`config.mk`:
```
export PLATFORM = asap7
export DESIGN_NAME = distribuidor_cartas
export DESIGN_NICKNAME = d
export VERILOG_FILES = /design/src/rtl/distribuidor_cartas_pkg.sv /design/src/rtl/distribuidor_cartas_lfsr.sv /design/src/rtl/distribuidor_cartas.sv
export SDC_FILE = /design/constraint.sdc
export NUM_CORES = 1
export LEC_CHECK = 0
export BUFFER_PORTS_ARGS = -buffer_cell BUFx2_ASAP7_75t_R
export CAP_MARGIN = 5
export CORE_UTILIZATION = 45
export CORNER = BC
export CTS_CLUSTER_DIAMETER = 30
export DETAILED_ROUTE_END_ITERATION = 8
export PLACE_DENSITY = 0.66
export SLEW_MARGIN = 10
export SYNTH_ARGS = -nofsm -noshare
export SYNTH_HDL_FRONTEND = slang
export SYNTH_SLANG_ARGS = --single-unit
```
`constraint.sdc`:
```
# times in ps, capacitances in fF
create_clock -name clock -period 270 [get_ports clock]
set_clock_uncertainty 15 [all_clocks]
set_input_delay 13.5 -clock clock [delete_from_list [all_inputs] [get_ports clock]]
set_output_delay 13.5 -clock clock [all_outputs]
set_load 2 [all_outputs]
```
`src/rtl/distribuidor_cartas_pkg.sv`:
```
// Shared definitions for the card server: deck size, card ceiling,
// FSM state encoding, LFSR taps and the fresh-deck value function.
package pacote_baralho;

   // Standard deck size
   localparam int NUM_CARTAS_PADRAO = 52;

   // Face cards (J, Q, K) count as 10, so no card is worth more than this
   localparam int CARTA_MAX = 10;

   // Taps for x^8+x^6+x^5+x^4+1 on a left-shifting register:
   // feedback is the XOR of bits 7, 5, 4 and 3
   localparam logic [7:0] LFSR_TAPS = 8'hB8;

   // Deck server states
   typedef enum logic [2:0] {
      CARREGA   = 3'd0,
      ESCOLHE   = 3'd1,
      LE        = 3'd2,
      ESCREVE_I = 3'd3,
      ESCREVE_J = 3'd4,
      OCIOSO    = 3'd5
   } estado_t;

   // Value of card n in an unshuffled deck: ranks 1..13 repeat per suit,
   // and ranks above CARTA_MAX are clamped to CARTA_MAX
   function automatic logic [3:0] valor_inicial(input logic [5:0] n);
      logic [5:0] resto;
      resto = n % 6'd13;
      if (resto >= 6'(CARTA_MAX - 1)) begin
         valor_inicial = 4'(CARTA_MAX);
      end else begin
         valor_inicial = resto[3:0] + 4'd1;
      end
   endfunction

endpackage

```
`src/rtl/distribuidor_cartas_lfsr.sv`:
```
// 8-bit Fibonacci LFSR used as the shuffle entropy source.
// Loads the seed on reset and shifts left whenever enabled.
module lfsr_baralho
   import pacote_baralho::*;
#(
   parameter logic [7:0] SEMENTE = 8'hA5
) (
   input  logic       clock,
   input  logic       resetar,
   input  logic       habilita,
   output logic [7:0] estado
);

   logic [7:0] estado_q;
   logic [7:0] estado_d;
   logic       realimentacao;

   // Next LFSR value: shift left and insert the tap parity at bit 0
   always_comb begin
      realimentacao = ^(estado_q & LFSR_TAPS);
      estado_d      = estado_q;
      if (habilita) begin
         estado_d = {estado_q[6:0], realimentacao};
      end
   end

   // State register; reset reloads the (non-zero) seed
   always_ff @(posedge clock) begin
      if (resetar) begin
         estado_q <= SEMENTE;
      end else begin
         estado_q <= estado_d;
      end
   end

   assign estado = estado_q;

endmodule

```
`src/rtl/distribuidor_cartas.sv`:
```
// Shuffled-deck card server. Builds the deck in internal RAM, shuffles it
// with Fisher-Yates driven by an LFSR (rejection sampling for j <= i),
// then deals one card per request with a registered value and valid pulse.
module distribuidor_cartas
   import pacote_baralho::*;
#(
   parameter int         NUM_CARTAS = NUM_CARTAS_PADRAO,
   parameter logic [7:0] SEMENTE    = 8'hA5
) (
   input  logic       clock,
   input  logic       resetar,
   input  logic       embaralhar,
   input  logic       pedido,
   output logic [3:0] carta,
   output logic       carta_valida,
   output logic       pronto,
   output logic       baralho_vazio,
   output logic [5:0] cartas_restantes
);

   localparam logic [5:0] TOTAL         = 6'(NUM_CARTAS);
   localparam logic [5:0] TOTAL_MENOS_1 = 6'(NUM_CARTAS - 1);

   // FSM and datapath registers
   estado_t    estado_q, estado_d;
   logic [5:0] n_q, n_d;          // fill index while building the deck
   logic [5:0] i_q, i_d;          // Fisher-Yates upper index
   logic [5:0] j_q, j_d;          // accepted swap partner
   logic [5:0] topo_q, topo_d;    // next card to deal, saturates at TOTAL
   logic [3:0] carta_q;
   logic       valida_q;

   // Swap operands captured from RAM
   logic [3:0] tmp_i_q;
   logic [3:0] tmp_j_q;

   // RAM write port
   logic       mem_we;
   logic [5:0] mem_waddr;
   logic [3:0] mem_wdata;

   // Deal strobe for this cycle
   logic       entrega;

   // LFSR
   logic [7:0] lfsr;
   logic [5:0] j_cand;
   logic [1:0] lfsr_bits_unused;

   logic [3:0] mem [NUM_CARTAS];

   // Entropy source runs every cycle; reset reloads the seed
   lfsr_baralho #(
      .SEMENTE (SEMENTE)
   ) u_lfsr (
      .clock    (clock),
      .resetar  (resetar),
      .habilita (1'b1),
      .estado   (lfsr)
   );

   // Only the low six bits can address a 63-card deck
   assign j_cand           = lfsr[5:0];
   assign lfsr_bits_unused = lfsr[7:6];

   // State register plus datapath registers; the card register is a
   // registered RAM read taken only when a card is actually dealt
   always_ff @(posedge clock) begin
      if (resetar) begin
         estado_q <= CARREGA;
         n_q      <= '0;
         i_q      <= '0;
         j_q      <= '0;
         topo_q   <= '0;
         carta_q  <= '0;
         valida_q <= 1'b0;
      end else begin
         estado_q <= estado_d;
         n_q      <= n_d;
         i_q      <= i_d;
         j_q      <= j_d;
         topo_q   <= topo_d;
         valida_q <= entrega;
         if (entrega) begin
            carta_q <= mem[topo_q];
         end
      end
   end

   // Deck RAM: one write port, registered swap-operand reads in LE
   always_ff @(posedge clock) begin
      if (mem_we) begin
         mem[mem_waddr] <= mem_wdata;
      end
      if (estado_q == LE) begin
         tmp_i_q <= mem[i_q];
         tmp_j_q <= mem[j_q];
      end
   end

   // Next-state logic
   always_comb begin
      estado_d = estado_q;
      case (estado_q)
         CARREGA: begin
            if (n_q == TOTAL_MENOS_1) begin
               // A one-card deck has nothing to swap
               estado_d = (NUM_CARTAS == 1) ? OCIOSO : ESCOLHE;
            end
         end
         ESCOLHE: begin
            // Reject candidates above i so the pick stays in 0..i
            if (j_cand <= i_q) begin
               estado_d = LE;
            end
         end
         LE: begin
            estado_d = ESCREVE_I;
         end
         ESCREVE_I: begin
            estado_d = ESCREVE_J;
         end
         ESCREVE_J: begin
            estado_d = (i_q == 6'd1) ? OCIOSO : ESCOLHE;
         end
         OCIOSO: begin
            if (embaralhar) begin
               estado_d = CARREGA;
            end
         end
         default: begin
            estado_d = CARREGA;
         end
      endcase
   end

   // Datapath control: counters, RAM writes and card dealing per state
   always_comb begin
      n_d       = n_q;
      i_d       = i_q;
      j_d       = j_q;
      topo_d    = topo_q;
      mem_we    = 1'b0;
      mem_waddr = n_q;
      mem_wdata = valor_inicial(n_q);
      entrega   = 1'b0;
      case (estado_q)
         CARREGA: begin
            mem_we    = 1'b1;
            mem_waddr = n_q;
            mem_wdata = valor_inicial(n_q);
            n_d       = n_q + 6'd1;
            if (n_q == TOTAL_MENOS_1) begin
               n_d    = '0;
               i_d    = TOTAL_MENOS_1;
               topo_d = '0;
            end
         end
         ESCOLHE: begin
            if (j_cand <= i_q) begin
               j_d = j_cand;
            end
         end
         ESCREVE_I: begin
            mem_we    = 1'b1;
            mem_waddr = i_q;
            mem_wdata = tmp_j_q;
         end
         ESCREVE_J: begin
            mem_we    = 1'b1;
            mem_waddr = j_q;
            mem_wdata = tmp_i_q;
            i_d       = i_q - 6'd1;
            if (i_q == 6'd1) begin
               topo_d = '0;
            end
         end
         OCIOSO: begin
            // A reshuffle command takes priority over a same-cycle request
            if (embaralhar) begin
               n_d = '0;
            end else if (pedido && (topo_q != TOTAL)) begin
               entrega = 1'b1;
               topo_d  = topo_q + 6'd1;
            end
         end
         default: begin
            n_d = '0;
         end
      endcase
   end

   // Status outputs derived from the state and the deal pointer
   always_comb begin
      pronto           = (estado_q == OCIOSO);
      baralho_vazio    = pronto && (topo_q == TOTAL);
      cartas_restantes = pronto ? (TOTAL - topo_q) : 6'd0;
      carta            = carta_q;
      carta_valida     = valida_q;
   end

endmodule

```
# After elaboration in Yosys (flattened, before gate mapping)
# Memories as Yosys holds them, arrays and structs flattened. A register that Yosys moved wholly into a read port is not among the register bits.
# Index checks and enable logic that the tools add are counted.
dict set report totals {
  regBits 36
  ram_bits 208
  input_bits 4
  out_inout_bits 13
  wordCells 70
  n_memories 1
}
# memory words word_bits rd rd_ports_with_merged_regs wr line
set memory_table {}
lappend memory_table {mem 52 4 3 3 1 distribuidor_cartas.sv:50} ;# logic [3:0] mem [NUM_CARTAS];
dict set report op_classes {
  add_sub_neg 5
  div_mod_pow 1
  n_lt_le_gt_ge 2
  n_eq_ne 15
  n_mux 25
  bitwise_logic 1
  reduce_logical 13
}
# cell n
set op_table {}
lappend op_table {{6-bit two-way mux} 8}
lappend op_table {{6-bit one-hot mux with 3 select lines} 2}
lappend op_table {{6-bit one-hot mux with 2 select lines} 2}
lappend op_table {{3-bit one-hot mux with 6 select lines} 1}
lappend op_table {{6-bit by 1-bit adder with 6-bit output, second input constant} 2}
lappend op_table {{6-bit == test, second input constant} 2}
lappend op_table {{3-bit two-way mux} 4}
lappend op_table {{2-bit inequality test, second input constant} 5}
lappend op_table {{4-bit one-hot mux with 2 select lines} 1}
lappend op_table {{8-bit parity} 1}
lappend op_table {{3-bit by 2-bit == test with 1-bit output, second input constant} 2}
lappend op_table {{3-bit == test, second input constant} 2}
lappend op_table {{6-bit by 1-bit == test with 1-bit output, second input constant} 1}
lappend op_table {{6-bit by 4-bit >= comparator with 1-bit output, second input constant} 1}
lappend op_table {{6-bit less-or-equal comparator} 1}
lappend op_table {{6-bit by 4-bit remainder unit with 6-bit output, second input constant} 1}
lappend op_table {{1-bit two-way mux} 6}
lappend op_table {{6-bit inequality test, second input constant} 1}
lappend op_table {{2-bit AND reduction} 3}
lappend op_table {{3-bit OR reduction} 2}
lappend op_table {{6-bit by 1-bit subtractor with 6-bit output, second input constant} 1}
lappend op_table {{6-bit subtractor, first input constant} 1}
lappend op_table {{5-bit AND reduction} 1}
lappend op_table {{4-bit by 1-bit adder with 4-bit output, second input constant} 1}
lappend op_table {{other kinds (9)} 10}

# Depth between registers and ports, before layout
# Gate-level depths: netlist of the first run.
dict set report logic_depth {
  ltp_word 5
  ltp_mapped 11
  depth_no_buf 8
}

# Hierarchy
# Synthesis of the first run repeated with hierarchy kept, for this count alone.
dict set report hier_totals {
  cells_unflattened 2332
  hier_area_um2 271.582
}
# module n_inst cells_per_inst area_each_um2 seq_area_each_um2
set by_module_without_submodules {}
lappend by_module_without_submodules {distribuidor_cartas 1 2290 266.260 72.317}
lappend by_module_without_submodules {lfsr_baralho 1 42 5.322 2.333}

# Worst setup path before layout of the first run
# OpenSTA, ideal clock, no wires.
dict set report synth_path {
  kind {flip-flop to flip-flop}
  from {reg n_q[5]}
  to {mem mem[20][3]}
  arrival_ps 239.6
  slack_ps 0.2
  stages_incl_launch_ff 10
  path_cell_list {DFFHQNx1 INVx1 BUFx2 OR3x1 AO21x1 OA211x2 OA211x2 OAI22x1 BUFx6f OA21x2}
}
dict set report synth_via {
  elab_chain_len 4
}
# element line
set synth_rtl {}
lappend synth_rtl {{start, declared} distribuidor_cartas.sv:26} ;# logic [5:0] n_q, n_d;
lappend synth_rtl {{start signal, assigned} distribuidor_cartas.sv:79} ;# n_q <= n_d;
lappend synth_rtl {{6-bit by 4-bit remainder unit with 6-bit output} distribuidor_cartas_pkg.sv:29} ;# resto = n % 6'd13;
lappend synth_rtl {{6-bit by 4-bit >= comparator with 1-bit output / 4-bit by 1-bit adder with 4-bit output (equally long branches)} {distribuidor_cartas_pkg.sv:30, distribuidor_cartas_pkg.sv:33}}
lappend synth_rtl {{4-bit two-way mux} distribuidor_cartas_pkg.sv:30} ;# if (resto >= 6'(CARTA_MAX - 1)) begin
lappend synth_rtl {{4-bit one-hot mux with 2 select lines} distribuidor_cartas.sv:147} ;# case (estado_q)
lappend synth_rtl {{end, declared} distribuidor_cartas.sv:50}
# Parallel ways exist; a longest one is shown, timed or not.

# Final worst setup path of the first run
dict set report layout_path {
  from {reg n_q[2]}
  to {mem mem[15][0]}
}
# The elaborated chain is that of the path after synthesis.

==> results of run 1 <==
-- synth_stat cells, types with 2 or more instances --
| cell | instances | area (sq um) |
|---|---|---|
| OA211x2_ASAP7_75t_R | 271 | 31.6 |
| INVx2_ASAP7_75t_R | 8 | 0.467 |
| INVx1_ASAP7_75t_R | 174 | 7.61 |
| AO32x1_ASAP7_75t_R | 10 | 1.17 |
| AND3x1_ASAP7_75t_R | 84 | 7.35 |
| AO21x1_ASAP7_75t_R | 221 | 19.3 |
| AND4x1_ASAP7_75t_R | 22 | 2.25 |
| BUFx2_ASAP7_75t_R | 175 | 12.8 |
| OR2x2_ASAP7_75t_R | 31 | 2.71 |
| AO222x2_ASAP7_75t_R | 4 | 0.700 |
| OAI21x1_ASAP7_75t_R | 10 | 1.17 |
| BUFx3_ASAP7_75t_R | 30 | 2.62 |
| OA22x2_ASAP7_75t_R | 2 | 0.292 |
| AOI221x1_ASAP7_75t_R | 4 | 0.816 |
| AOI22x1_ASAP7_75t_R | 6 | 0.875 |
| DFFHQNx1_ASAP7_75t_R | 256 | 74.6 |
| OA21x2_ASAP7_75t_R | 252 | 25.7 |
| OR5x1_ASAP7_75t_R | 2 | 0.233 |
| AO22x1_ASAP7_75t_R | 15 | 1.97 |
| OAI22x1_ASAP7_75t_R | 4 | 0.583 |
| AND2x2_ASAP7_75t_R | 21 | 1.84 |
| OA33x2_ASAP7_75t_R | 3 | 0.437 |
| NAND2x1_ASAP7_75t_R | 382 | 33.4 |
| NOR2x1_ASAP7_75t_R | 26 | 2.27 |
| XOR2x2_ASAP7_75t_R | 3 | 0.481 |
| AOI21x1_ASAP7_75t_R | 13 | 1.52 |
| XNOR2x2_ASAP7_75t_R | 4 | 0.642 |
| OR3x1_ASAP7_75t_R | 147 | 12.9 |
| BUFx6f_ASAP7_75t_R | 10 | 1.46 |
| AO221x1_ASAP7_75t_R | 53 | 7.73 |
| OR4x1_ASAP7_75t_R | 10 | 1.02 |
-- repair_timing --
action                                  4_1_cts  5_1_grt
setup buffers                                 8       36
endpoints found under the setup margin      175      194
pin swaps                                     4       36
hold endpoints to repair                     28        0
gates cloned                                  2       22
resized for setup                            34      129
hold buffers                                 10        0
-- kinds of logic after synthesis --
| logic type | after synthesis |
|---|---|
| compound gates | 870 |
| xor+xnor | 8 |
| buf+inv | 398 |
| flops | 256 |
| simple gates | 729 |
-- power by group through the flow --
stage	sequential [W]	combinational (W)	clock [W]
2_1_floorplan	0.00193	0.00186	0
3_3_place_gp	0.00196	0.00223	0
4_1_cts	0.00191	0.00230	0.00116
3_5_place_dp	0.00196	0.00225	0
5_1_grt	0.00192	0.00260	0.00120
6_report	0.00192	0.00254	0.00116
-- state kept, by name, indices dropped and copies added, names as in the netlist --
signal and cells:
carta 4, carta_valida 1, estado_q 3, i_q 6
j_q 6, mem 208, n_q 6, tmp_i_q 4
tmp_j_q 4, topo_q 6, u_lfsr.estado 8
-- metrics by stage --
| stage | total power, W | area [sq um] |
|---|---|---|
| final | 0.00563 | 292 |
| after global routing | 0.00573 | 292 |
| after CTS | 0.00537 | 281 |
| after detailed placement | 0.00421 | 271 |
| after global placement | 0.00419 | 271 |
| after floorplan | 0.00379 | 260 |
-- worst max path at each step --
stage | startpoint | endpoint | slack [ps]
after floorplan | n_q[5] | mem[20][3] | 0.2
after global placement | topo_q[0] | carta[2] | -14
after detailed placement | n_q[2] | mem[39][3] | -14
after CTS | n_q[2] | mem[30][3] | -5
after global routing | n_q[2] | mem[10][3] | -11
final | n_q[2] | mem[15][0] | -16
-- area by class of cell --
cell class              count  area [sq um]
clock buffers              26          6.20
clock inverters             1        0.0729
fillers                  2895           278
inverters                 182          8.15
multi-input cells        1608           163
flip-flops and latches    256          74.8
well taps                 176          5.13
repair buffers            295          34.6
-- cell usage in the layout (no fill, tap or decap), types with 13 or more instances in the layout --
| cell type | Yosys | final |
|---|---|---|
| AND2x2_ASAP7_75t_R | 21 | 17 |
| AND3x1_ASAP7_75t_R | 84 | 75 |
| AND4x1_ASAP7_75t_R | 22 | 22 |
| AO21x1_ASAP7_75t_R | 221 | 218 |
| AO221x1_ASAP7_75t_R | 53 | 50 |
| AO22x1_ASAP7_75t_R | 15 | 15 |
| AOI21x1_ASAP7_75t_R | 13 | 13 |
| BUFx12f_ASAP7_75t_R | 0 | 20 |
| BUFx16f_ASAP7_75t_R | 0 | 14 |
| BUFx2_ASAP7_75t_R | 175 | 33 |
| BUFx3_ASAP7_75t_R | 30 | 144 |
| BUFx6f_ASAP7_75t_R | 10 | 92 |
| DFFHQNx1_ASAP7_75t_R | 256 | 247 |
| INVx1_ASAP7_75t_R | 174 | 169 |
| INVx2_ASAP7_75t_R | 8 | 13 |
| NAND2x1_ASAP7_75t_R | 382 | 350 |
| NAND2x2_ASAP7_75t_R | 0 | 32 |
| NOR2x1_ASAP7_75t_R | 26 | 24 |
| OA211x2_ASAP7_75t_R | 271 | 271 |
| OA21x2_ASAP7_75t_R | 252 | 252 |
| OR2x2_ASAP7_75t_R | 31 | 31 |
| OR3x1_ASAP7_75t_R | 147 | 147 |
-- layer usage --
metal  global-route usage, %  share of wire, %  vias to the layer above
M6                         0             0.037                        2
M5                      1.54               1.8                        4
M7                         0             0.012                        -
M1                         -                 -                     8221
M4                      3.59                16                      133
M3                      27.6                49                     2070
M2                      31.9                33                    12700
-- worst register-to-register path, stage delays in order, from the launching register on --
cell and delay, ps:
DFFHQNx1_ASAP7_75t_R 45, BUFx6f_ASAP7_75t_R 19, BUFx6f_ASAP7_75t_R 16, OR3x1_ASAP7_75t_R 24
OA211x2_ASAP7_75t_R 28, OR3x1_ASAP7_75t_R 20, OA211x2_ASAP7_75t_R 28, AO21x2_ASAP7_75t_R 32
BUFx6f_ASAP7_75t_R 26, OA21x2_ASAP7_75t_R 25
==> Flow_metrics.wiki, run 1 <==
{| class="wikitable"
! Metric !! Value
|-
| Violation count after the first detailed-route iteration || 617
|-
| XOR/XNOR Fraction of Synth Area || 0.500%
|-
| Proportion of total power due to net switching || 33.9%
|-
| Avg Synthesized Cell Area || 0.115 sq um
|-
| Sequential-to-total area share from yosys stat || 28.7%
|-
| Yosys warnings || 1
|-
| Rows || 88
|-
| Placement Setup Slack || -13.9 ps
|-
| Number of nets in the finished design || 2363
|-
| R2R depth || 9
|-
| Number of global-route vias before repair || 19100
|-
| Gpl congestion || 0.647
|-
| Tightest slew margin relative to the limit || 61.9%
|-
| Global-route wire length before repair || 11300 um
|-
| Number of port buffers || 16
|-
| Asr flop ratio synth || 0%
|-
| Dominant combinational cell family by area after synthesis || compound AO/OA/AOI/OAI gates
|-
| Peak ir drop on the vdd network || 6560 uV
|-
| Setup-violating endpoint count in the final report || 131
|-
| Average wire length per cell after detail routing || 3.20 um
|-
| TritonCTS clock tree || built
|-
| Sequential fraction of design power || 34.1%
|-
| Total routing usage reported by global routing || 13.4%
|-
| I/O pin count || 17
|-
| Complex-gate fraction of the synthesized area || 36.3%
|-
| Maximum frequency from static timing analysis || 3500 MHz
|-
| Sw power || 0.00191 W
|-
| Flop and latch count out of synthesis || 256
|-
| Overflow left after global routing || 0
|-
| Endpoint class of the critical path || flop
|-
| Drt drc || 0
|-
| First-pass iteration count of the detailed router || 4
|-
| Worst hold path stage count || 5
|-
| Main flop type after synthesis || DFFHQNx1_ASAP7_75t_R
|-
| Deepest level of the CTS H-tree || 1
|-
| Critical path start-end classification || reg -> reg
|-
| Category of cells accounting for the largest share of critical-path delay || compound AO/OA/AOI/OAI gates
|-
| Wire length the detailed router placed on M2 || 2720 um
|-
| Worst flop-to-flop path endpoint || mem[15][0]
|-
| Number of vias in the routed layout || 23100
|-
| Buffers & Inverters on Critical Path || 3
|-
| Netlist area before placement || 260 sq um
|-
| Sum of M3 wire segment lengths after detailed routing || 3970 um
|-
| Clock root buffer master || BUFx8_ASAP7_75t_R
|-
| M4 Wirelength || 1290 um
|-
| Synthesized-area fraction occupied by adder cells || 0%
|-
| Die Area || 677 sq um
|-
| Share of post-route cells with drive strength above 1 || 41.7%
|-
| Number of buffers between clock root and the deepest sink || 3
|-
| Data required time at the worst endpoint || 315 ps
|-
| Crit path depth || 9
|-
| Final hold viol count || 0
|-
| DR vias/cell || 9.10
|-
| Die X-Extent || 26.0 um
|-
| Violated checks || negative setup slack
|-
| Area growth from synthesis to final layout || 12.4%
|-
| Distinct cell type count of the synthesized netlist || 39
|-
| Clock network fraction of total power || 20.7%
|-
| Gate power share || 45.2%
|-
| Number of placed instances, taps included || 2440
|-
| Stage delay of the slowest cell on the critical path || 45 ps
|-
| Vertical extent of the die || 26.0 um
|-
| Cell repeated most along the worst path || BUFx6f_ASAP7_75t_R
|-
| Min Hold Slack || 7.36 ps
|-
| Final core utilization || 51.3%
|-
| Count of inserted antenna diode cells || 0
|-
| Number of nets still failing antenna checks after routing || 0
|-
| R2R setup slack || -16 ps
|-
| Hold endpoint || carta[2]
|-
| Critical Path Start Type || flop
|-
| Post-layout min period || 286 ps
|-
| Total CTS buffers || 16
|-
| Leakage Power || 245 nW
|-
| Portion of the clock cycle consumed by the worst path in the final layout || 106%
|-
| Critical R2R Launch || n_q[2]
|-
| Post-DP HPWL || 5470 um
|-
| Clock latency on the worst-skew pair || 68 ps
|-
| WP data arrival || 330 ps
|-
| Final Max Slew Viols || 0
|-
| RSZ-0062 raised after global routing || yes
|-
| Cell-internal power || 0.00372 W
|-
| Power density normalized to cell area || 19300 mW/mm^2
|-
| Effective utilization at floorplan || 45.6%
|-
| Clock Sinks || 256
|-
| Post-route setup TNS || -983 ps
|-
| Critical-path maximum fanout || 11
|-
| Worst-path cell with the longest stage delay || DFFHQNx1_ASAP7_75t_R
|-
| Run status || finished, violations left
|-
| Max capacitance violation total || 0
|-
| Maximum number of pins on one net before global-route repair || 43
|-
| Worst slew pin tran || 122 ps
|-
| Number of nets produced by synthesis || 2265
|-
| Slack of the critical path || -15.5 ps
|-
| Critical hold path startpoint || pedido
|-
| Simple-gate portion of the synthesized area || 24.8%
|-
| Final Instance Count excl. Fillers || 2544
|-
| Clock transition at the registers of the reported paths || 15 ps
|-
| Kind of path behind the tightest hold check || in -> reg
|-
| Final WL || 8140 um
|-
| Cell Chain, Critical Path || BUFx6f > BUFx6f > OR3x1 > OA211x2 > OR3x1 > OA211x2 > AO21x2 > BUFx6f > OA21x2
|-
| Placeable core region || 570 sq um
|-
| Post-Syn Instances || 2261
|}
Power figures use the tool's default switching activity.
==> run 2, diff against run 1 <==
--- a/constraint.sdc
+++ b/constraint.sdc
@@ -4,3 +4,3 @@
 set_input_delay 13.5 -clock clock [delete_from_list [all_inputs] [get_ports clock]]
 set_output_delay 13.5 -clock clock [all_outputs]
-set_load 2 [all_outputs]
+set_load 10 [all_outputs]
==> Flow_metrics.wiki, run 2 (synthesis gave the netlist of run 1 again) <==
{| class="wikitable"
! Metric !! Value
|-
| Violation count after the first detailed-route iteration || 719
|-
| Clock latency on the worst-skew pair || 69 ps
|-
| DR vias/cell || 9.08
|-
| Rows || 88
|-
| Slack of the critical path || -11.7 ps
|-
| Critical Path Start Type || flop
|-
| Violated checks || negative setup slack
|-
| Overflow left after global routing || 0
|-
| Number of port buffers || 16
|-
| Power density normalized to cell area || 19300 mW/mm^2
|-
| Clock root buffer master || BUFx8_ASAP7_75t_R
|-
| Portion of the clock cycle consumed by the worst path in the final layout || 104%
|-
| Final hold viol count || 0
|-
| Final Max Slew Viols || 0
|-
| Gpl congestion || 0.639
|-
| Critical-path maximum fanout || 12
|-
| Clock transition at the registers of the reported paths || 13 ps
|-
| Total CTS buffers || 16
|-
| Total routing usage reported by global routing || 13.4%
|-
| Effective utilization at floorplan || 45.6%
|-
| Number of nets in the finished design || 2342
|-
| WP data arrival || 324 ps
|-
| I/O pin count || 17
|-
| Number of buffers between clock root and the deepest sink || 3
|-
| Run status || finished, violations left
|-
| Average wire length per cell after detail routing || 3.19 um
|-
| Max capacitance violation total || 0
|-
| RSZ-0062 raised after global routing || yes
|-
| Share of post-route cells with drive strength above 1 || 40.9%
|-
| Worst slew pin tran || 124 ps
|-
| Fill cells || 2902
|-
| Deepest level of the CTS H-tree || 1
|-
| Global-route wire length before repair || 11300 um
|-
| Peak ir drop on the vdd network || 7120 uV
|-
| Number of nets still failing antenna checks after routing || 0
|-
| Data required time at the worst endpoint || 312 ps
|-
| Category of cells accounting for the largest share of critical-path delay || compound AO/OA/AOI/OAI gates
|-
| Final Instance Count excl. Fillers || 2523
|-
| Top reg by flops || mem
|-
| Cell Chain, Critical Path || BUFx6f > BUFx6f > AND3x1 > AO21x1 > AOI221x1 > AND3x1 > BUFx6f > BUFx12f > AO21x1 > OA21x2
|-
| Final WL || 8050 um
|-
| Drt drc || 0
|-
| Number of global-route vias before repair || 19000
|-
| Maximum number of pins on one net before global-route repair || 52
|-
| Critical path start-end classification || reg -> reg
|-
| Buffers & Inverters on Critical Path || 4
|-
| Clock Sinks || 256
|-
| Most common library cell in the layout ignoring fill and taps || NAND2x1_ASAP7_75t_R
|-
| Die X-Extent || 26.0 um
|-
| Post-DP HPWL || 5440 um
|-
| Placement Setup Slack || -8.45 ps
|-
| Number of placed instances, taps included || 2438
|-
| TritonCTS clock tree || built
|-
| Area growth from synthesis to final layout || 11.4%
|-
| Kind of path behind the tightest hold check || in -> reg
|-
| Number of vias in the routed layout || 22900
|-
| Largest register FFs || 208
|-
| Tightest slew margin relative to the limit || 61.2%
|-
| Cell repeated most along the worst path || BUFx6f_ASAP7_75t_R
|-
| Worst-path cell with the longest stage delay || DFFHQNx2_ASAP7_75t_R
|-
| First-pass iteration count of the detailed router || 7
|-
| Vertical extent of the die || 26.0 um
|-
| Post-layout min period || 282 ps
|-
| Maximum frequency from static timing analysis || 3550 MHz
|-
| Endpoint class of the critical path || flop
|-
| Stage delay of the slowest cell on the critical path || 50 ps
|-
| Placeable core region || 570 sq um
|-
| Commonest non-fill, non-tap cells in the layout || NAND2x1_ASAP7_75t_R, OA211x2_ASAP7_75t_R, OA21x2_ASAP7_75t_R, DFFHQNx1_ASAP7_75t_R, AO21x1_ASAP7_75t_R
|-
| Die Area || 677 sq um
|-
| Setup-violating endpoint count in the final report || 191
|-
| Leakage Power || 242 nW
|-
| Count of inserted antenna diode cells || 0
|}
[run 2: where the power goes]
| group | switching (W) | internal, W |
|---|---|---|
| clock network | 0.000550 | 0.000654 |
| registers | 0.000172 | 0.00174 |
| logic | 0.00117 | 0.00129 |
[run 2: final cells by class]
type / count / area [sq um] / share of cell area, %
multi-input cells: 1607 / 162 / 56.1
flip-flops and latches: 256 / 74.8 / 25.8
repair buffers: 275 / 32.4 / 11.2
inverters: 182 / 8.16 / 2.82
clock buffers: 24 / 6.30 / 2.18
well taps: 176 / 5.13 / 1.77
clock inverters: 3 / 0.219 / 0.0755
[run 2: per-stage QoR]
stage / TNS (ps) / hold WS (ps) / instance area [sq um] / power [W] / utilization [%]
after global placement: -437 / 15.9 / 271 / 0.00419 / 47.6
after CTS: -187 / 3.71 / 282 / 0.00542 / 49.5
after global routing: -1031 / 5.55 / 289 / 0.00568 / 50.8
after floorplan: 0 / -3.79 / 260 / 0.00379 / -
after detailed placement: -669 / 16.2 / 271 / 0.00420 / 47.6
final: -1012 / 7.38 / 289 / 0.00559 / 50.8
[run 2: routing by layer]
layer	GRT usage, %	routed length (um)
M2	32.0	2710
M3	27.8	3930
M4	3.38	1260
M5	1.63	147
M6	0	0
M7	0	0
[run 2: path summary, 6_finish.rpt]
| path | start | to | slack [ps] | depth (start not counted) |
|---|---|---|---|---|
| max | estado_q[1] | mem[13][0] | -12 | 10 |
| max reg2reg | estado_q[1] | mem[13][0] | -12 | 10 |
| min | pedido | carta[1] | 7 | 5 |
| min reg2reg | u_lfsr.estado[6] | u_lfsr.estado[7] | 16 | 1 |
[run 2: worst reg2reg max path, stage delays in order, from the launching register on]
cell                  delay (ps)
DFFHQNx2_ASAP7_75t_R          50
BUFx6f_ASAP7_75t_R            19
BUFx6f_ASAP7_75t_R            14
AND3x1_ASAP7_75t_R            15
AO21x1_ASAP7_75t_R            19
AOI221x1_ASAP7_75t_R          27
AND3x1_ASAP7_75t_R            31
BUFx6f_ASAP7_75t_R            17
BUFx12f_ASAP7_75t_R           33
AO21x1_ASAP7_75t_R            17
OA21x2_ASAP7_75t_R            16
[run 2: what timing repair did]
action	CTS	global route
pin swaps	6	28
gates cloned	3	15
endpoints found under the hold margin	28	0
hold buffers	10	0
setup buffers	15	16
setup endpoints to repair	155	210
gates resized for setup	59	87
==> run 3, diff against run 2 <==
- CTS_BUF_LIST: not set -> BUFx8_ASAP7_75t_R
- GPL_ROUTABILITY_DRIVEN: not set -> 0
- SETUP_SLACK_MARGIN: not set -> 15.0
==> Flow_metrics.wiki, run 3 (synthesis gave the netlist of run 1 again) <==
{| class="wikitable"
! Metric !! Value
|-
| Count of inserted antenna diode cells || 0
|-
| Peak ir drop on the vdd network || 6480 uV
|-
| Global-route wire length before repair || 11700 um
|-
| Critical path start-end classification || reg -> reg
|-
| Leakage Power || 262 nW
|-
| Maximum number of pins on one net before global-route repair || 38
|-
| Number of nets in the finished design || 2421
|-
| Tightest slew margin relative to the limit || 65.1%
|-
| Die Area || 677 sq um
|-
| Vertical extent of the die || 26.0 um
|-
| Final hold viol count || 0
|-
| Effective utilization at floorplan || 45.6%
|-
| Placement Setup Slack || -8.00 ps
|-
| Run status || finished, violations left
|-
| Number of vias in the routed layout || 23800
|-
| DR vias/cell || 9.12
|-
| Rows || 88
|-
| Die X-Extent || 26.0 um
|-
| Kind of path behind the tightest hold check || in -> reg
|-
| Commonest non-fill, non-tap cells in the layout || NAND2x1_ASAP7_75t_R, OA211x2_ASAP7_75t_R, OA21x2_ASAP7_75t_R, DFFHQNx1_ASAP7_75t_R, AO21x1_ASAP7_75t_R
|-
| Clock Sinks || 256
|-
| Overflow left after global routing || 0
|-
| Final WL || 8590 um
|-
| Share of post-route cells with drive strength above 1 || 43.7%
|-
| TritonCTS clock tree || built
|-
| Post-route setup TNS || -732 ps
|-
| Number of port buffers || 16
|-
| Final Instance Count excl. Fillers || 2609
|-
| Worst slew pin tran || 112 ps
|-
| Total CTS buffers || 31
|-
| Critical Path Start Type || flop
|-
| Violation count after the first detailed-route iteration || 673
|-
| RSZ-0062 raised after global routing || yes
|-
| Placeable core region || 570 sq um
|-
| Fill cells || 2892
|-
| Post-layout min period || 280 ps
|-
| Portion of the clock cycle consumed by the worst path in the final layout || 104%
|-
| Area growth from synthesis to final layout || 16.5%
|-
| Max capacitance violation total || 0
|-
| Clock root buffer master || BUFx8_ASAP7_75t_R
|-
| Power density normalized to cell area || 19100 mW/mm^2
|-
| Violated checks || negative setup slack
|-
| Drt drc || 0
|-
| Number of global-route vias before repair || 19500
|-
| Most common library cell in the layout ignoring fill and taps || NAND2x1_ASAP7_75t_R
|-
| Average wire length per cell after detail routing || 3.29 um
|-
| First-pass iteration count of the detailed router || 4
|-
| Endpoint class of the critical path || flop
|-
| Data required time at the worst endpoint || 312 ps
|-
| Number of placed instances, taps included || 2429
|-
| Number of buffers between clock root and the deepest sink || 3
|-
| Deepest level of the CTS H-tree || 1
|-
| Clock transition at the registers of the reported paths || 13 ps
|-
| Setup-violating endpoint count in the final report || 154
|-
| Number of nets still failing antenna checks after routing || 0
|-
| Final Max Slew Viols || 0
|-
| Slack of the critical path || -10.2 ps
|-
| Total routing usage reported by global routing || 14.0%
|-
| Maximum frequency from static timing analysis || 3570 MHz
|-
| Largest register FFs || 208
|-
| Post-DP HPWL || 5480 um
|-
| I/O pin count || 17
|-
| Clock latency on the worst-skew pair || 68 ps
|-
| Top reg by flops || mem
|-
| WP data arrival || 322 ps
|-
| Critical-path maximum fanout || 16
|}
==> run 3: changes by cell type in the layout (fill, tap and decap cells not counted), sizes merged <==
| cell | previous run | this run |
|---|---|---|
| INV | 185 | 193 |
| BUF | 299 | 377 |
==> run 3: worst paths after layout <==
kind | cells after the start | endpoint | slack, ps | start
worst min register to register | 1 | u_lfsr.estado[7] | 14 | u_lfsr.estado[6]
worst min-delay path | 8 | estado_q[0] | 8 | embaralhar
worst max register to register | 9 | mem[1][3] | -10 | j_q[1]
worst max-delay path | 9 | mem[1][3] | -10 | j_q[1]
==> run 3: critical path, cell delays in order (launching register included) <==
cell and delay [ps]:
DFFHQNx3_ASAP7_75t_R 58, BUFx3_ASAP7_75t_R 19, INVx2_ASAP7_75t_R 5, AND3x1_ASAP7_75t_R 17, AO21x1_ASAP7_75t_R 15, AOI221x1_ASAP7_75t_R 28
AND3x4_ASAP7_75t_R 36, BUFx12f_ASAP7_75t_R 16, NAND2x2_ASAP7_75t_R 25, OA21x2_ASAP7_75t_R 22
==> run 3: power breakdown <==
group / switching (W) / leakage [nW] / internal, W / total, W
Sequential: 0.000174 / 39.4 / 0.00174 / 0.00192
Combinational: 0.00125 / 217 / 0.00144 / 0.00268
Clock: 0.000529 / 5.96 / 0.000641 / 0.00117
Total: 0.00195 / 262 / 0.00382 / 0.00577
==> run 3: what timing repair did <==
item | in CTS | in global routing
hold buffers | 10 | 0
gates cloned | 18 | 21
hold endpoints to repair | 28 | 0
setup buffers | 30 | 52
endpoints found under the setup margin | 217 | 228
pin swaps | 30 | 44
resized for setup | 168 | 99
==> run 3: metal layers <==
| metal | global-route usage [%] | vias to the layer above | routed length (um) |
|---|---|---|---|
| M5 | 2.99 | 12 | 287 |
| M6 | 0 | 6 | 5 |
| M7 | 0.0909 | - | 12 |
| M3 | 28.3 | 2338 | 4100 |
| M4 | 3.66 | 287 | 1380 |
| M1 | - | 8342 | - |
| M2 | 33.2 | 12800 | 2800 |
==> run 3: area by class of cell <==
type | instances | area [sq um] | area share, %
Tap cell | 176 | 5.13 | 1.70
Clock buffer | 38 | 6.65 | 2.20
Multi-Input combinational cell | 1607 | 165 | 54.4
Inverter | 182 | 8.33 | 2.75
Sequential cell | 256 | 74.8 | 24.7
Clock inverter | 11 | 0.481 | 0.159
Timing Repair Buffer | 339 | 42.7 | 14.1
==> run 3: stage by stage <==
stage / power (W) / area (sq um) / util [%] / hold WS (ps)
final: 0.00577 / 303 / 53.1 / 7.57
after global routing: 0.00588 / 303 / 53.1 / 7.03
after CTS: 0.00555 / 291 / 51.0 / 2.90
after detailed placement: 0.00422 / 272 / 47.7 / 16.3
after global placement: 0.00421 / 272 / 47.7 / 15.9
after floorplan: 0.00382 / 261 / - / -3.79
